**config.mk**
```make
export PLATFORM = asap7
export DESIGN_NAME = dice_arbiter_flat
export DESIGN_NICKNAME = d
export VERILOG_FILES = /design/src/rtl/dice_arbiter_if.sv /design/src/rtl/dice_arbiter.sv /design/src/flat_wrapper.sv
export SDC_FILE = /design/constraint.sdc
export NUM_CORES = 1
export LEC_CHECK = 0
export BUFFER_PORTS_ARGS = -buffer_cell BUFx2_ASAP7_75t_R
export CORE_MARGIN = 1.5
export CORE_UTILIZATION = 40
export CORNER = TC
export DETAILED_ROUTE_END_ITERATION = 6
export HOLD_SLACK_MARGIN = 15.0
export PLACE_DENSITY = 0.63
export SETUP_SLACK_MARGIN = 50.0
export SKIP_LAST_GASP = 1
export SLEW_MARGIN = 20
export SYNTH_ARGS = -nofsm -noshare
export SYNTH_HDL_FRONTEND = slang
export SYNTH_SLANG_ARGS = --single-unit
```
**constraint.sdc**
```tcl
# times in ps, capacitances in fF
create_clock -name clk -period 250 [get_ports clk]
set_input_delay 12.5 -clock clk [delete_from_list [all_inputs] [get_ports clk]]
set_output_delay 12.5 -clock clk [all_outputs]
set_load 0.5 [all_outputs]
```
**src/rtl/dice_arbiter_if.sv**
```systemverilog
// dice_arbiter_if: bundle between two players, the shared die generator and the dice_arbiter
//   btn1/btn2   : player roll-request pulses
//   roll_req    : request to die generator; roll_ack/roll_val: its answer
//   dice1/dice2 : last accepted values; rolled1/rolled2: update pulses
//   busy, err   : status; dm_valid/dm_owner: Dreimann owner; round_cnt: completed rounds
interface dice_arbiter_if;
    logic       btn1;
    logic       btn2;
    logic       roll_req;
    logic       roll_ack;
    logic [2:0] roll_val;
    logic [2:0] dice1;
    logic [2:0] dice2;
    logic       rolled1;
    logic       rolled2;
    logic       busy;
    logic       err;
    logic       dm_valid;
    logic       dm_owner;
    logic [7:0] round_cnt;
    modport slave (
        input  btn1, btn2, roll_ack, roll_val,
        output roll_req, dice1, dice2, rolled1, rolled2, busy, err, dm_valid, dm_owner, round_cnt
    );
    modport master (
        output btn1, btn2, roll_ack, roll_val,
        input  roll_req, dice1, dice2, rolled1, rolled2, busy, err, dm_valid, dm_owner, round_cnt
    );
endinterface

```
**src/rtl/dice_arbiter.sv**
```systemverilog
// dice_arbiter: round-robin sharing of one die generator between two players, with rounds and Dreimann tracking
//   clk : system clock, rst : asynchronous active-high reset
//   bus : dice_arbiter_if.slave (requests in, generator handshake, results and status out)
module dice_arbiter #(
    parameter int ACK_TIMEOUT = 255
) (
    input logic           clk,
    input logic           rst,
    dice_arbiter_if.slave bus
);
    localparam logic [1:0] IDLE = 2'd0, REQ = 2'd1, UPDATE = 2'd2;
    logic [1:0] r_state;
    logic       r_pend1, r_pend2, r_done1, r_done2;
    logic       r_last, r_grant, r_req;
    logic       r_rolled1, r_rolled2, r_err, r_dm_valid, r_dm_owner;
    logic [2:0] r_dice1, r_dice2;
    logic [7:0] r_tcnt, r_round;
    logic       w_el1, w_el2, w_gnt, w_ok, w_hit, w_tmo, w_srv1, w_srv2, w_close;
    assign w_el1   = r_pend1 & ~r_done1;
    assign w_el2   = r_pend2 & ~r_done2;
    // r_last = 1 means player 2 was served last, so player 1 wins a tie
    assign w_gnt   = (w_el1 & w_el2) ? ~r_last : ~w_el1;
    assign w_hit   = (r_state == REQ) & bus.roll_ack;
    assign w_ok    = (bus.roll_val != 3'd0) & (bus.roll_val != 3'd7);
    assign w_tmo   = (r_state == REQ) & ~bus.roll_ack & (r_tcnt == 8'(ACK_TIMEOUT - 1));
    assign w_srv1  = w_hit & w_ok & ~r_grant;
    assign w_srv2  = w_hit & w_ok & r_grant;
    assign w_close = (r_state == UPDATE) & r_done1 & r_done2;
    assign bus.roll_req  = r_req;
    assign bus.dice1     = r_dice1;
    assign bus.dice2     = r_dice2;
    assign bus.rolled1   = r_rolled1;
    assign bus.rolled2   = r_rolled2;
    assign bus.err       = r_err;
    assign bus.dm_valid  = r_dm_valid;
    assign bus.dm_owner  = r_dm_owner;
    assign bus.round_cnt = r_round;
    assign bus.busy      = (r_state != IDLE) | r_pend1 | r_pend2;
    always_ff @(posedge clk or posedge rst) begin
        if (rst) begin
            r_state    <= IDLE;
            r_pend1    <= 1'b0;
            r_pend2    <= 1'b0;
            r_done1    <= 1'b0;
            r_done2    <= 1'b0;
            r_last     <= 1'b1;
            r_grant    <= 1'b0;
            r_req      <= 1'b0;
            r_rolled1  <= 1'b0;
            r_rolled2  <= 1'b0;
            r_err      <= 1'b0;
            r_dm_valid <= 1'b0;
            r_dm_owner <= 1'b0;
            r_dice1    <= 3'd0;
            r_dice2    <= 3'd0;
            r_tcnt     <= 8'd0;
            r_round    <= 8'd0;
        end else begin
            // a button pulse on the serving edge re-arms the request for the next round
            r_pend1   <= bus.btn1 | (r_pend1 & ~w_srv1);
            r_pend2   <= bus.btn2 | (r_pend2 & ~w_srv2);
            r_rolled1 <= w_srv1;
            r_rolled2 <= w_srv2;
            r_err     <= (w_hit & ~w_ok) | w_tmo;
            r_done1   <= w_close ? 1'b0 : r_done1 | w_srv1;
            r_done2   <= w_close ? 1'b0 : r_done2 | w_srv2;
            if (w_srv1) r_dice1 <= bus.roll_val;
            if (w_srv2) r_dice2 <= bus.roll_val;
            if (w_hit & w_ok) r_last <= r_grant;
            if (w_close) begin
                r_round <= r_round + 8'd1;
                if ((r_dice1 == 3'd3) ^ (r_dice2 == 3'd3)) begin
                    r_dm_valid <= 1'b1;
                    r_dm_owner <= r_dice2 == 3'd3;
                end
            end
            case (r_state)
                IDLE: if (w_el1 | w_el2) begin
                    r_state <= REQ;
                    r_req   <= 1'b1;
                    r_grant <= w_gnt;
                    r_tcnt  <= 8'd0;
                end
                REQ: if (bus.roll_ack | w_tmo) begin
                    r_req   <= 1'b0;
                    r_state <= (bus.roll_ack & w_ok) ? UPDATE : IDLE;
                end else begin
                    r_tcnt <= r_tcnt + 8'd1;
                end
                default: r_state <= IDLE;
            endcase
        end
    end
endmodule

```
**src/flat_wrapper.sv**
```systemverilog
// flat-port wrapper written by rule: the top's interface ports become plain ports
module dice_arbiter_flat 
#(
    parameter int ACK_TIMEOUT = 255
)
  (clk, rst, bus_btn1, bus_btn2, bus_roll_ack, bus_roll_val, bus_roll_req, bus_dice1, bus_dice2, bus_rolled1, bus_rolled2, bus_busy, bus_err, bus_dm_valid, bus_dm_owner, bus_round_cnt);
  dice_arbiter_if bus_i ();
  input logic clk;
  input logic rst;
  input wire logic [$bits(bus_i.btn1)-1:0] bus_btn1;
  input wire logic [$bits(bus_i.btn2)-1:0] bus_btn2;
  input wire logic [$bits(bus_i.roll_ack)-1:0] bus_roll_ack;
  input wire logic [$bits(bus_i.roll_val)-1:0] bus_roll_val;
  output wire logic [$bits(bus_i.roll_req)-1:0] bus_roll_req;
  output wire logic [$bits(bus_i.dice1)-1:0] bus_dice1;
  output wire logic [$bits(bus_i.dice2)-1:0] bus_dice2;
  output wire logic [$bits(bus_i.rolled1)-1:0] bus_rolled1;
  output wire logic [$bits(bus_i.rolled2)-1:0] bus_rolled2;
  output wire logic [$bits(bus_i.busy)-1:0] bus_busy;
  output wire logic [$bits(bus_i.err)-1:0] bus_err;
  output wire logic [$bits(bus_i.dm_valid)-1:0] bus_dm_valid;
  output wire logic [$bits(bus_i.dm_owner)-1:0] bus_dm_owner;
  output wire logic [$bits(bus_i.round_cnt)-1:0] bus_round_cnt;
  assign bus_i.btn1 = bus_btn1;
  assign bus_i.btn2 = bus_btn2;
  assign bus_i.roll_ack = bus_roll_ack;
  assign bus_i.roll_val = bus_roll_val;
  assign bus_roll_req = bus_i.roll_req;
  assign bus_dice1 = bus_i.dice1;
  assign bus_dice2 = bus_i.dice2;
  assign bus_rolled1 = bus_i.rolled1;
  assign bus_rolled2 = bus_i.rolled2;
  assign bus_busy = bus_i.busy;
  assign bus_err = bus_i.err;
  assign bus_dm_valid = bus_i.dm_valid;
  assign bus_dm_owner = bus_i.dm_owner;
  assign bus_round_cnt = bus_i.round_cnt;
  dice_arbiter #(.ACK_TIMEOUT(ACK_TIMEOUT)) u_core (.clk(clk), .rst(rst), .bus(bus_i));
endmodule
```
==> reports/results.ini, run 1 <==
[synth]
synth_area_leaders = DFFASRHQNx1, INVx1, AO21x1
synthSimpleGateAreaFrac_pct = 16.84
synth_warnings = 1
synthXorXnorAreaFrac_pct = 6.759
synth_seq_cells = 36
synth_comb_area_leader = simple AND/OR/NAND/NOR gates
synth_compound_area_share_pct = 12.79
synth-seq-area-share_pct = 56.49
synth_top_area_share_pct = 56.49
syn-cell-area_um2 = 24.16
synth.distinct_cells = 23
synthAdderAreaFrac_pct = 0
yosysTopAreaCell = DFFASRHQNx1
synthCells = 156
synth_area_per_cell_um2 = 0.1549

[job]
drv_cap = 0

[drt]
postRouteAntennaNets = 0
wl_m3_um = 218
drt_iter0_markers = 26
drc = 0
vias_per_cell = 5.326
drt-m2-wl_um = 196
vias = 1747
routed_wl_um = 459
wl_m4_um = 32
avgRoutedWirePerCell_um = 1.399
first_pass_iters = 2

[hold_path]
holdPathStages = 4
hold_path.class = in -> reg
whs_endpoint = u_core.bus.dice1[2]
min_from = bus_roll_val[2]

[layout]
final_common_cell = BUFx2
antenna_cells = 0
fin_cells = 328
layout-drive-gt1-share_pct = 42.65
synthToLayoutAreaGrowth_pct = 42.43
layout_common_cells = BUFx2, DFFASRHQNx1, TIEHIx1, INVx1, BUFx3
final_nets = 280

[grt]
grt_pass1_wl_um = 740
grtUsageTotal_pct = 5.150
grt_pass1_vias = 1606
grt_overflow = 0
grt_max_degree = 37

[floorplanning]
chipHeight_um = 10.77
die_area_um2 = 116.0
core_um2 = 58.38
die_w_um = 10.77
rows = 28
start_util_pct = 41.38
io_pins = 29

[sta]
rsz0062_at_grt = yes
max_slew_margin_pct = 80.52
slew_violations = 0
fmax_mhz = 4006
tightest_slew_ps = 62.34
finalCritPeriodShare_pct = 99.85
hold_viol_final = 0
final.min_clock_period_ps = 249.6
fin_hold_ws_ps = 19.18
fin_skew_ps = 4.517
setup_viol = 0

[clocking]
cts_tree = done
clock_sinks = 36
clockBufferDepth = 2
cts-htree-levels = 2
numCtsBuffers = 5
clk_pin_slew_ps = 32
cts-root-buf = BUFx2
clk_latency_ps = 51

[setup_path]
crit_arrival_ps = 285
critical_path_required_ps = 285
r2r-start = u_core.r_state[0]
worstReg2RegEnd = u_core.bus.round_cnt[3]
cp_num_buf_inv = 2
critical_path_class = reg -> reg
rrSetupSlack_ps = 0.4
crit_path_cell_trace = INVx2 > OR4x1 > BUFx3 > OR2x2 > OR3x1 > XNOR2x2
critPathTopFamily = simple AND/OR/NAND/NOR gates
setup.worst_path.start_class = flip-flop
worst_path_max_delay_cell = DFFASRHQNx1
critPathCaptureType = flip-flop
critPathMaxStageDelay_ps = 71
ff2ff_path_depth = 6
crit_fanout = 3

[placed_design]
dpl.cell_count = 290
place.gp.congestion = 0.4955
dp_hpwl_um = 329.7
port_buffers = 28

[power]
p_total_mw = 0.6073
power_leakage_nw = 26.64
powerDensity_mw_per_mm2 = 17650
ir_drop_mv = 4.265

[outcome]
outcome = finished, final reports clean

-- synth_stat cells (all sizes together) --
master / number
OR2: 3
AOI22: 1
AND2: 5
AND5: 1
XOR2: 3
AO21: 11
OA21: 8
NOR3: 1
AOI21: 3
OR4: 4
TIEHI: 1
XNOR2: 7
NAND2: 6
AND4: 2
OR3: 9
INV: 34
OAI21: 7
DFFASRHQN: 36
AND3: 8
BUF: 2
OR5: 4
-- how the worst max path moves through the flow --
stage | from | end | slack [ps] | cells after the start
global route | u_core.r_state[0] | u_core.bus.round_cnt[7] | -7 | 5
finish | u_core.r_state[0] | u_core.bus.round_cnt[3] | 0.4 | 6
floorplan | u_core.r_state[0] | u_core.bus.round_cnt[7] | -20 | 5
detailed placement | u_core.r_state[1] | u_core.bus.round_cnt[7] | 0.04 | 4
CTS | u_core.r_state[0] | u_core.bus.round_cnt[7] | -0.7 | 5
global placement | u_core.r_state[1] | u_core.bus.round_cnt[7] | 4 | 4
-- where the power goes --
group / internal [mW] / leakage, nW / switching, mW
clock network: 0.0410 / 0.716 / 0.0535
logic: 0.152 / 20.1 / 0.123
registers: 0.205 / 5.86 / 0.0334
-- repair_timing --
| item | 4_1_cts | 5_1_grt |
|---|---|---|
| resized for setup | 5 | 8 |
| endpoints found under the setup margin | 35 | 36 |
| gates cloned | 1 | 0 |
| pin swaps | 4 | 9 |
| hold endpoints to repair | 45 | 2 |
| setup buffers | 9 | 3 |
| hold buffers | 16 | 2 |
-- flip-flops by register name, summed over array words and instances, names as in the netlist, 2 cells and up --
register	count
u_core.r_tcnt	8
u_core.bus.dice1	3
u_core.bus.dice2	3
u_core.r_state	2
u_core.bus.round_cnt	8
-- logic make-up (layout without fill, tap and decap cells) --
family | Yosys count | after routing
xor gates and xnor gates | 10 | 10
buffers and inverters | 36 | 117
and+or+nand+nor | 43 | 43
other | 1 | 36
DFF | 36 | 36
AOI/OAI and AO/OA | 30 | 30
-- metrics by stage --
| stage | util (%) | area (um^2) | setup TNS [ps] | worst slack [ps] |
|---|---|---|---|---|
| floorplan | - | 25.82 | -49.37 | -20.40 |
| global placement | 53.02 | 30.95 | 0 | 3.734 |
| detailed placement | 53.02 | 30.95 | 0 | 0.04274 |
| CTS | 57.79 | 33.74 | -0.7137 | -0.7137 |
| global route | 58.94 | 34.41 | -26.42 | -7.066 |
| finish | 58.94 | 34.41 | 0 | 0.3824 |
-- metal layers --
metal	track usage [%]	vias up	part of all wire, %
M7	0	-	0
M6	0	0	0
M5	1.513	0	2.6
M4	2.032	14	7.0
M3	9.612	65	47
M2	12.05	970	43
M1	-	698	-
-- area by class of cell --
class	count	area, um^2
inverter	34	1.618
tap	56	1.633
tie	36	1.575
sequential	36	13.65
fill	355	23.97
timing repair buffer	75	6.313
multi-input combinational	83	8.923
timing repair inverter	1	0.05832
clock buffer	7	0.6415
-- worst register-to-register path: cells and delay by family, from the launching register on --
kind / cells / stage delay, ps
and+or+nand+nor: 3 / 98
xor gates and xnor gates: 1 / 30
DFF: 1 / 71
buffers and inverters: 2 / 35
No activity file was read; power rests on OpenSTA's default activity.
==> inputs of run 2 (changes only) <==
--- a/config.mk
+++ b/config.mk
@@ -7,11 +7,11 @@
 export LEC_CHECK = 0
 export BUFFER_PORTS_ARGS = -buffer_cell BUFx2_ASAP7_75t_R
 export CORE_MARGIN = 1.5
-export CORE_UTILIZATION = 40
+export CORE_UTILIZATION = 50
 export CORNER = TC
 export DETAILED_ROUTE_END_ITERATION = 6
 export HOLD_SLACK_MARGIN = 15.0
-export PLACE_DENSITY = 0.63
+export PLACE_DENSITY = 0.76
 export SETUP_SLACK_MARGIN = 50.0
 export SKIP_LAST_GASP = 1
 export SLEW_MARGIN = 20
==> run 2 against run 1 <==
The flow now finishes with violations (negative setup slack). Core utilization grew 16 points. Register-to-register slack lost 8 ps. Clock skew grew 0.70 ps. Die area shrank 15%. Flip-flop and latch count is the same. Routed wire length grew 7.2%.
==> reports/results.ini, run 2 (synthesis results as in run 1) <==
[outcome]
outcome = finished with violations  ; was finished, final reports clean
violations = negative setup slack

[floorplanning]
core_um2 = 46.66  ; was 58.38 um^2
die_area_um2 = 99.02  ; was 116.0 um^2
start_util_pct = 51.78  ; was 41.38%
io_pins = 29  ; unchanged
rows = 25  ; was 28
chipHeight_um = 9.951  ; was 10.77 um
die_w_um = 9.951  ; was 10.77 um

[layout]
synthToLayoutAreaGrowth_pct = 44.66  ; was 42.43%
layout_common_cells = BUFx2, DFFASRHQNx1, TIEHIx1, INVx1, BUFx3  ; unchanged
final_cell_area_um2 = 34.95  ; was 34.41 um^2
antenna_cells = 0  ; unchanged
final_nets = 287  ; was 280
final_core_util_pct = 74.91  ; was 58.94%
layout-drive-gt1-share_pct = 43.93  ; was 42.65%
final_common_cell = BUFx2  ; unchanged

[sta]
max_slew_margin_pct = 82.47  ; was 80.52%
slew_violations = 0  ; unchanged
setup_viol = 6  ; was 0
hold_viol_final = 0  ; unchanged
fmax_mhz = 3877  ; was 4006 MHz
tightest_slew_ps = 56.09  ; was 62.34 ps
final.min_clock_period_ps = 257.9  ; was 249.6 ps
fin_hold_ws_ps = 23.43  ; was 19.18 ps
timing.final.ws_setup_ps = -7.927  ; was 0.3824 ps
fin_skew_ps = 5.221  ; was 4.517 ps
finalCritPeriodShare_pct = 103.2  ; was 99.85%
tns_ps = -25.15  ; was 0 ps
rsz0062_at_grt = yes  ; unchanged

[setup_path]
setup.worst_path.start_class = flip-flop  ; unchanged
critPathCaptureType = flip-flop  ; unchanged
critPathMaxStageDelay_ps = 74  ; was 71 ps
worst_path_max_delay_cell = DFFASRHQNx1  ; unchanged
critical_path_class = reg -> reg  ; unchanged
crit_fanout = 4  ; was 3
cp_num_buf_inv = 1  ; was 2
crit_path_cell_trace = INVx1 > OR3x1 > OR5x1 > XOR2x2 > AND2x2  ; was INVx2 > OR4x1 > BUFx3 > OR2x2 > OR3x1 > XNOR2x2
critical_path_required_ps = 287  ; was 285 ps
crit_arrival_ps = 295  ; was 285 ps
critPathTopFamily = simple AND/OR/NAND/NOR gates  ; unchanged

[drt]
first_pass_iters = 3  ; was 2
vias = 1855  ; was 1747
postRouteAntennaNets = 0  ; unchanged
vias_per_cell = 5.621  ; was 5.326
routed_wl_um = 492  ; was 459 um
avgRoutedWirePerCell_um = 1.491  ; was 1.399 um
drt_iter0_markers = 26  ; unchanged
drc = 0  ; unchanged

[power]
ir_drop_mv = 4.276  ; was 4.265 mV
powerDensity_mw_per_mm2 = 18140  ; was 17650 mW/mm^2
power_leakage_nw = 27.69  ; was 26.64 nW

[grt]
use_m2_pct = 13.60  ; was 12.05%
grt_pass1_vias = 1814  ; was 1606
grt-busiest-layer = M2  ; unchanged
use_m4_pct = 1.890  ; was 2.032%
grt_max_degree = 16  ; was 37
grt_overflow = 0  ; unchanged
gr-usage-m3_pct = 13.45  ; was 9.612%
grtUsageTotal_pct = 6.436  ; was 5.150%
grt_pass1_wl_um = 819  ; was 740 um

[hold_path]
hold_path.class = in -> reg  ; unchanged

[placed_design]
port_buffers = 28  ; unchanged
dp_hpwl_um = 328.5  ; was 329.7 um
place.gp.congestion = 0.5310  ; was 0.4955
dpl_cell_area_um2 = 30.31  ; was 30.95 um^2

[clocking]
clockBufferDepth = 2  ; unchanged
cts-root-buf = BUFx2  ; unchanged
clk_latency_ps = 53  ; was 51 ps
numCtsBuffers = 5  ; unchanged
clk_pin_slew_ps = 34  ; was 32 ps
clock_sinks = 36  ; unchanged
cts-htree-levels = 2  ; unchanged
cts_tree = done  ; unchanged

[job]
drv_cap = 0  ; unchanged

[run 2: cell count changes in the layout (fill, tap and decap cells not counted), sizes merged]
cell	delta
BUF	+7
INV	+1
[run 2: power breakdown]
group	switching (mW)	total [mW]	internal, mW
clock network	0.0593	0.116	0.0563
registers	0.0353	0.240	0.204
logic	0.127	0.279	0.151
total	0.222	0.634	0.412
[run 2: final cells by class]
type	instances	area, um^2
clock buffers	7	0.7727
clock inverters	1	0.1021
fillers	217	11.71
inverters	34	1.604
multi-input cells	83	8.923
flip-flops and latches	36	13.65
well taps	50	1.458
tie cells	36	1.575
repair buffers	82	6.809
repair inverters	1	0.05832
[run 2: path summary, 6_finish.rpt]
check                           cells past startpoint             endpoint           startpoint  slack, ps
worst max-delay path                                5     u_core.r_tcnt[7]    u_core.r_state[1]         -8
worst min-delay path                                5       u_core.r_pend2             bus_btn2         23
worst max register to register                      5     u_core.r_tcnt[7]    u_core.r_state[1]         -8
worst min register to register                      1  u_core.bus.roll_req  u_core.bus.roll_req         56
max in group asynchronous                           7  u_core.bus.roll_req                  rst        162
min in group asynchronous                           6        u_core.r_last                  rst         30
[run 2: timing repair]
item / in CTS / in global routing
hold buffers: 22 / 0
setup endpoints to repair: 35 / 37
resized for setup: 9 / 5
setup buffers: 14 / 5
endpoints found under the hold margin: 22 / 0
gates cloned: 1 / 0
pin swaps: 7 / 9
[run 2: worst register-to-register path: cells and delay by family, from the launching register on]
kind / cells / stage delay (ps)
xor+xnor: 1 / 36
buf+inv: 1 / 20
simple gates: 3 / 112
flops: 1 / 74
[run 2: routing by layer]
metal / vias up / routed length [um]
M7: - / 0
M6: 0 / 0
M5: 0 / 17
M4: 22 / 45
M3: 103 / 250
M2: 1016 / 179
M1: 714 / -
[run 2: through the flow]
stage,setup WS [ps],std cells,total power [mW]
3_5_place_dp,-4.967,280,0.4811
4_1_cts,-5.455,325,0.6190
5_1_grt,-12.98,330,0.6583
2_1_floorplan,-20.40,191,0.4091
3_3_place_gp,-0.9940,280,0.4797
6_report,-7.927,330,0.6341
==> inputs of run 3 (changes only) <==
--- a/config.mk
+++ b/config.mk
@@ -6,6 +6,7 @@
 export NUM_CORES = 1
 export LEC_CHECK = 0
 export BUFFER_PORTS_ARGS = -buffer_cell BUFx2_ASAP7_75t_R
+export CORE_ASPECT_RATIO = 0.75
 export CORE_MARGIN = 1.5
 export CORE_UTILIZATION = 50
 export CORNER = TC
==> run 3 against run 2 <==
The run still ends with negative setup slack unresolved. Via count rose by 1.2%. Highest routed layer unchanged. Largest cell class unchanged. Die area rose by 0.44%. Register-to-register slack gained 2 ps.
==> reports/results.ini, run 3 (synthesis results as in run 1) <==
[floorplanning]
start_util_pct = 53.31  ; was 51.78%
core_um2 = 45.31  ; was 46.66 um^2
die_w_um = 11.03  ; was 9.951 um
die_area_um2 = 99.45  ; was 99.02 um^2
io_pins = 29  ; unchanged
chipHeight_um = 9.020  ; was 9.951 um
rows = 21  ; was 25

[placed_design]
dpl.cell_count = 272  ; was 280
place.gp.congestion = 0.5041  ; was 0.5310
port_buffers = 28  ; unchanged
place_ws_ps = -1.170  ; was -4.967 ps
dp_hpwl_um = 348.2  ; was 328.5 um

[drt]
drc = 0  ; unchanged
avgRoutedWirePerCell_um = 1.557  ; was 1.491 um
postRouteAntennaNets = 0  ; unchanged
vias_per_cell = 5.906  ; was 5.621
routed_wl_um = 495  ; was 492 um
first_pass_iters = 3  ; unchanged
vias = 1878  ; was 1855
drt_iter0_markers = 29  ; was 26

[setup_path]
crit_arrival_ps = 293  ; was 295 ps
cp_num_cells = 5  ; unchanged
critPathCaptureType = flip-flop  ; unchanged
crit_path_cell_trace = BUFx3 > OR3x1 > OR5x1 > XOR2x2 > AND2x2  ; was INVx1 > OR3x1 > OR5x1 > XOR2x2 > AND2x2
critPathMaxStageDelay_ps = 71  ; was 74 ps
cp_num_buf_inv = 1  ; unchanged
crit_fanout = 4  ; unchanged
ff2ff_path_depth = 5  ; unchanged
critPathTopFamily = simple AND/OR/NAND/NOR gates  ; unchanged
setup.worst_path.start_class = flip-flop  ; unchanged
critical_path_class = reg -> reg  ; unchanged
worst_path_max_delay_cell = DFFASRHQNx1  ; unchanged
critical_path_required_ps = 287  ; about the same

[sta]
max_slew_margin_pct = 82.24  ; was 82.47%
hold_viol_final = 0  ; unchanged
rsz0062_at_grt = yes  ; unchanged
fin_skew_ps = 5.076  ; was 5.221 ps
slew_violations = 0  ; unchanged
final.min_clock_period_ps = 256.3  ; was 257.9 ps
tns_ps = -16.62  ; was -25.15 ps
finalCritPeriodShare_pct = 102.5  ; was 103.2%
timing.final.ws_setup_ps = -6.306  ; was -7.927 ps
fmax_mhz = 3902  ; was 3877 MHz
tightest_slew_ps = 56.84  ; was 56.09 ps
setup_viol = 3  ; was 6

[layout]
antenna_cells = 0  ; unchanged
final_nets = 283  ; was 287
num-fill-cells = 232  ; was 217
layout-drive-gt1-share_pct = 42.75  ; was 43.93%
fin_cells = 318  ; was 330
synthToLayoutAreaGrowth_pct = 42.73  ; was 44.66%
final_common_cell = BUFx2  ; unchanged
seq_area_um2 = 13.65  ; unchanged
multi_input_area_um2 = 8.923  ; unchanged
layout_common_cells = BUFx2, DFFASRHQNx1, TIEHIx1, INVx1, BUFx3  ; unchanged

[power]
power_frac_clock_pct = 15.0  ; was 18.2%
power_leakage_nw = 27.45  ; was 27.69 nW
powerDensity_mw_per_mm2 = 18400  ; was 18140 mW/mm^2
ir_drop_mv = 7.087  ; was 4.276 mV
switchingPower_mw = 0.2219  ; about the same
comb_power_share_pct = 47.3  ; was 44.0%
power_frac_seq_pct = 37.7  ; was 37.8%
switching_share_pct = 34.98  ; was 34.99%
intPower_mw = 0.4124  ; was 0.4122 mW

[clocking]
cts-htree-levels = 2  ; unchanged
clk_pin_slew_ps = 34  ; about the same
numCtsBuffers = 5  ; unchanged
clockBufferDepth = 2  ; unchanged
cts_tree = done  ; unchanged
cts-root-buf = BUFx2  ; unchanged
clk_latency_ps = 52  ; was 53 ps
clock_sinks = 36  ; unchanged

[hold_path]
holdPathStages = 4  ; was 5
hold_path.class = in -> reg  ; unchanged

[grt]
grt_pass1_wl_um = 776  ; was 819 um
grt_overflow = 0  ; unchanged
grtUsageTotal_pct = 6.157  ; was 6.436%
grt_max_degree = 27  ; was 16
grt_pass1_vias = 1716  ; was 1814

[outcome]
outcome = finished with violations  ; unchanged
violations = negative setup slack  ; unchanged

[job]
drv_cap = 0  ; unchanged

run 3: final timing paths:
kind | from | slack [ps] | endpoint
setup / recovery | u_core.r_state[0] | -6 | u_core.r_tcnt[7]
hold / removal | bus_roll_val[1] | 19 | u_core.bus.dice1[1]
setup reg to reg | u_core.r_state[0] | -6 | u_core.r_tcnt[7]
hold reg to reg | u_core.bus.roll_req | 56 | u_core.bus.roll_req
max in group asynchronous | rst | 183 | u_core.r_last
min in group asynchronous | rst | 29 | u_core.bus.round_cnt[1]
run 3: through the flow:
step                      hold WS, ps  cell area, um^2  power, mW  utilization, %
after detailed placement        36.02            30.14     0.4834           66.51
after floorplan                 17.93            25.82     0.4091               -
after global routing            15.43            34.48     0.6562           76.09
after global placement          35.45            30.14     0.4792           66.51
after CTS                       15.07            33.43     0.6105           73.78
final                           19.35            34.48     0.6343           76.09
run 3: worst register-to-register path, delay by kind of cell, from the launching register on:
kind          cells  stage delay [ps]
simple gates      3              108
flops             1               71
buf+inv           1               28
xor+xnor          1               36
run 3: power by group through the flow:
stage | clock network [mW] | logic (mW) | registers [mW]
after floorplan | 0 | 0.167 | 0.243
after global placement | 0 | 0.237 | 0.242
after detailed placement | 0 | 0.240 | 0.243
after CTS | 0.0962 | 0.276 | 0.238
after global routing | 0.101 | 0.314 | 0.242
final | 0.0951 | 0.300 | 0.239
run 3: metal layers:
layer | up-vias | GRT usage [%] | wire (um)
M5 | 0 | 2.336 | 19
M4 | 19 | 2.245 | 59
M6 | 0 | 0 | 0
M7 | - | 0 | 0
M1 | 705 | - | -
M3 | 139 | 11.82 | 229
M2 | 1015 | 13.86 | 186
run 3: final cells by class:
class | instances | area share (%)
Clock inverter | 1 | 0.2537
Clock buffer | 7 | 1.776
Tie cell | 36 | 4.567
Tap cell | 42 | 3.552
Sequential cell | 36 | 39.58
Inverter | 34 | 4.651
Timing Repair Buffer | 78 | 19.58
Timing Repair inverter | 1 | 0.1691
Multi-Input combinational cell | 83 | 25.88
run 3: repair_timing:
action	CTS	global route
hold buffers	17	1
gates resized for setup	5	9
setup endpoints to repair	35	37
cloned	1	0
pin swaps	10	10
hold endpoints to repair	19	2
setup buffers	12	7
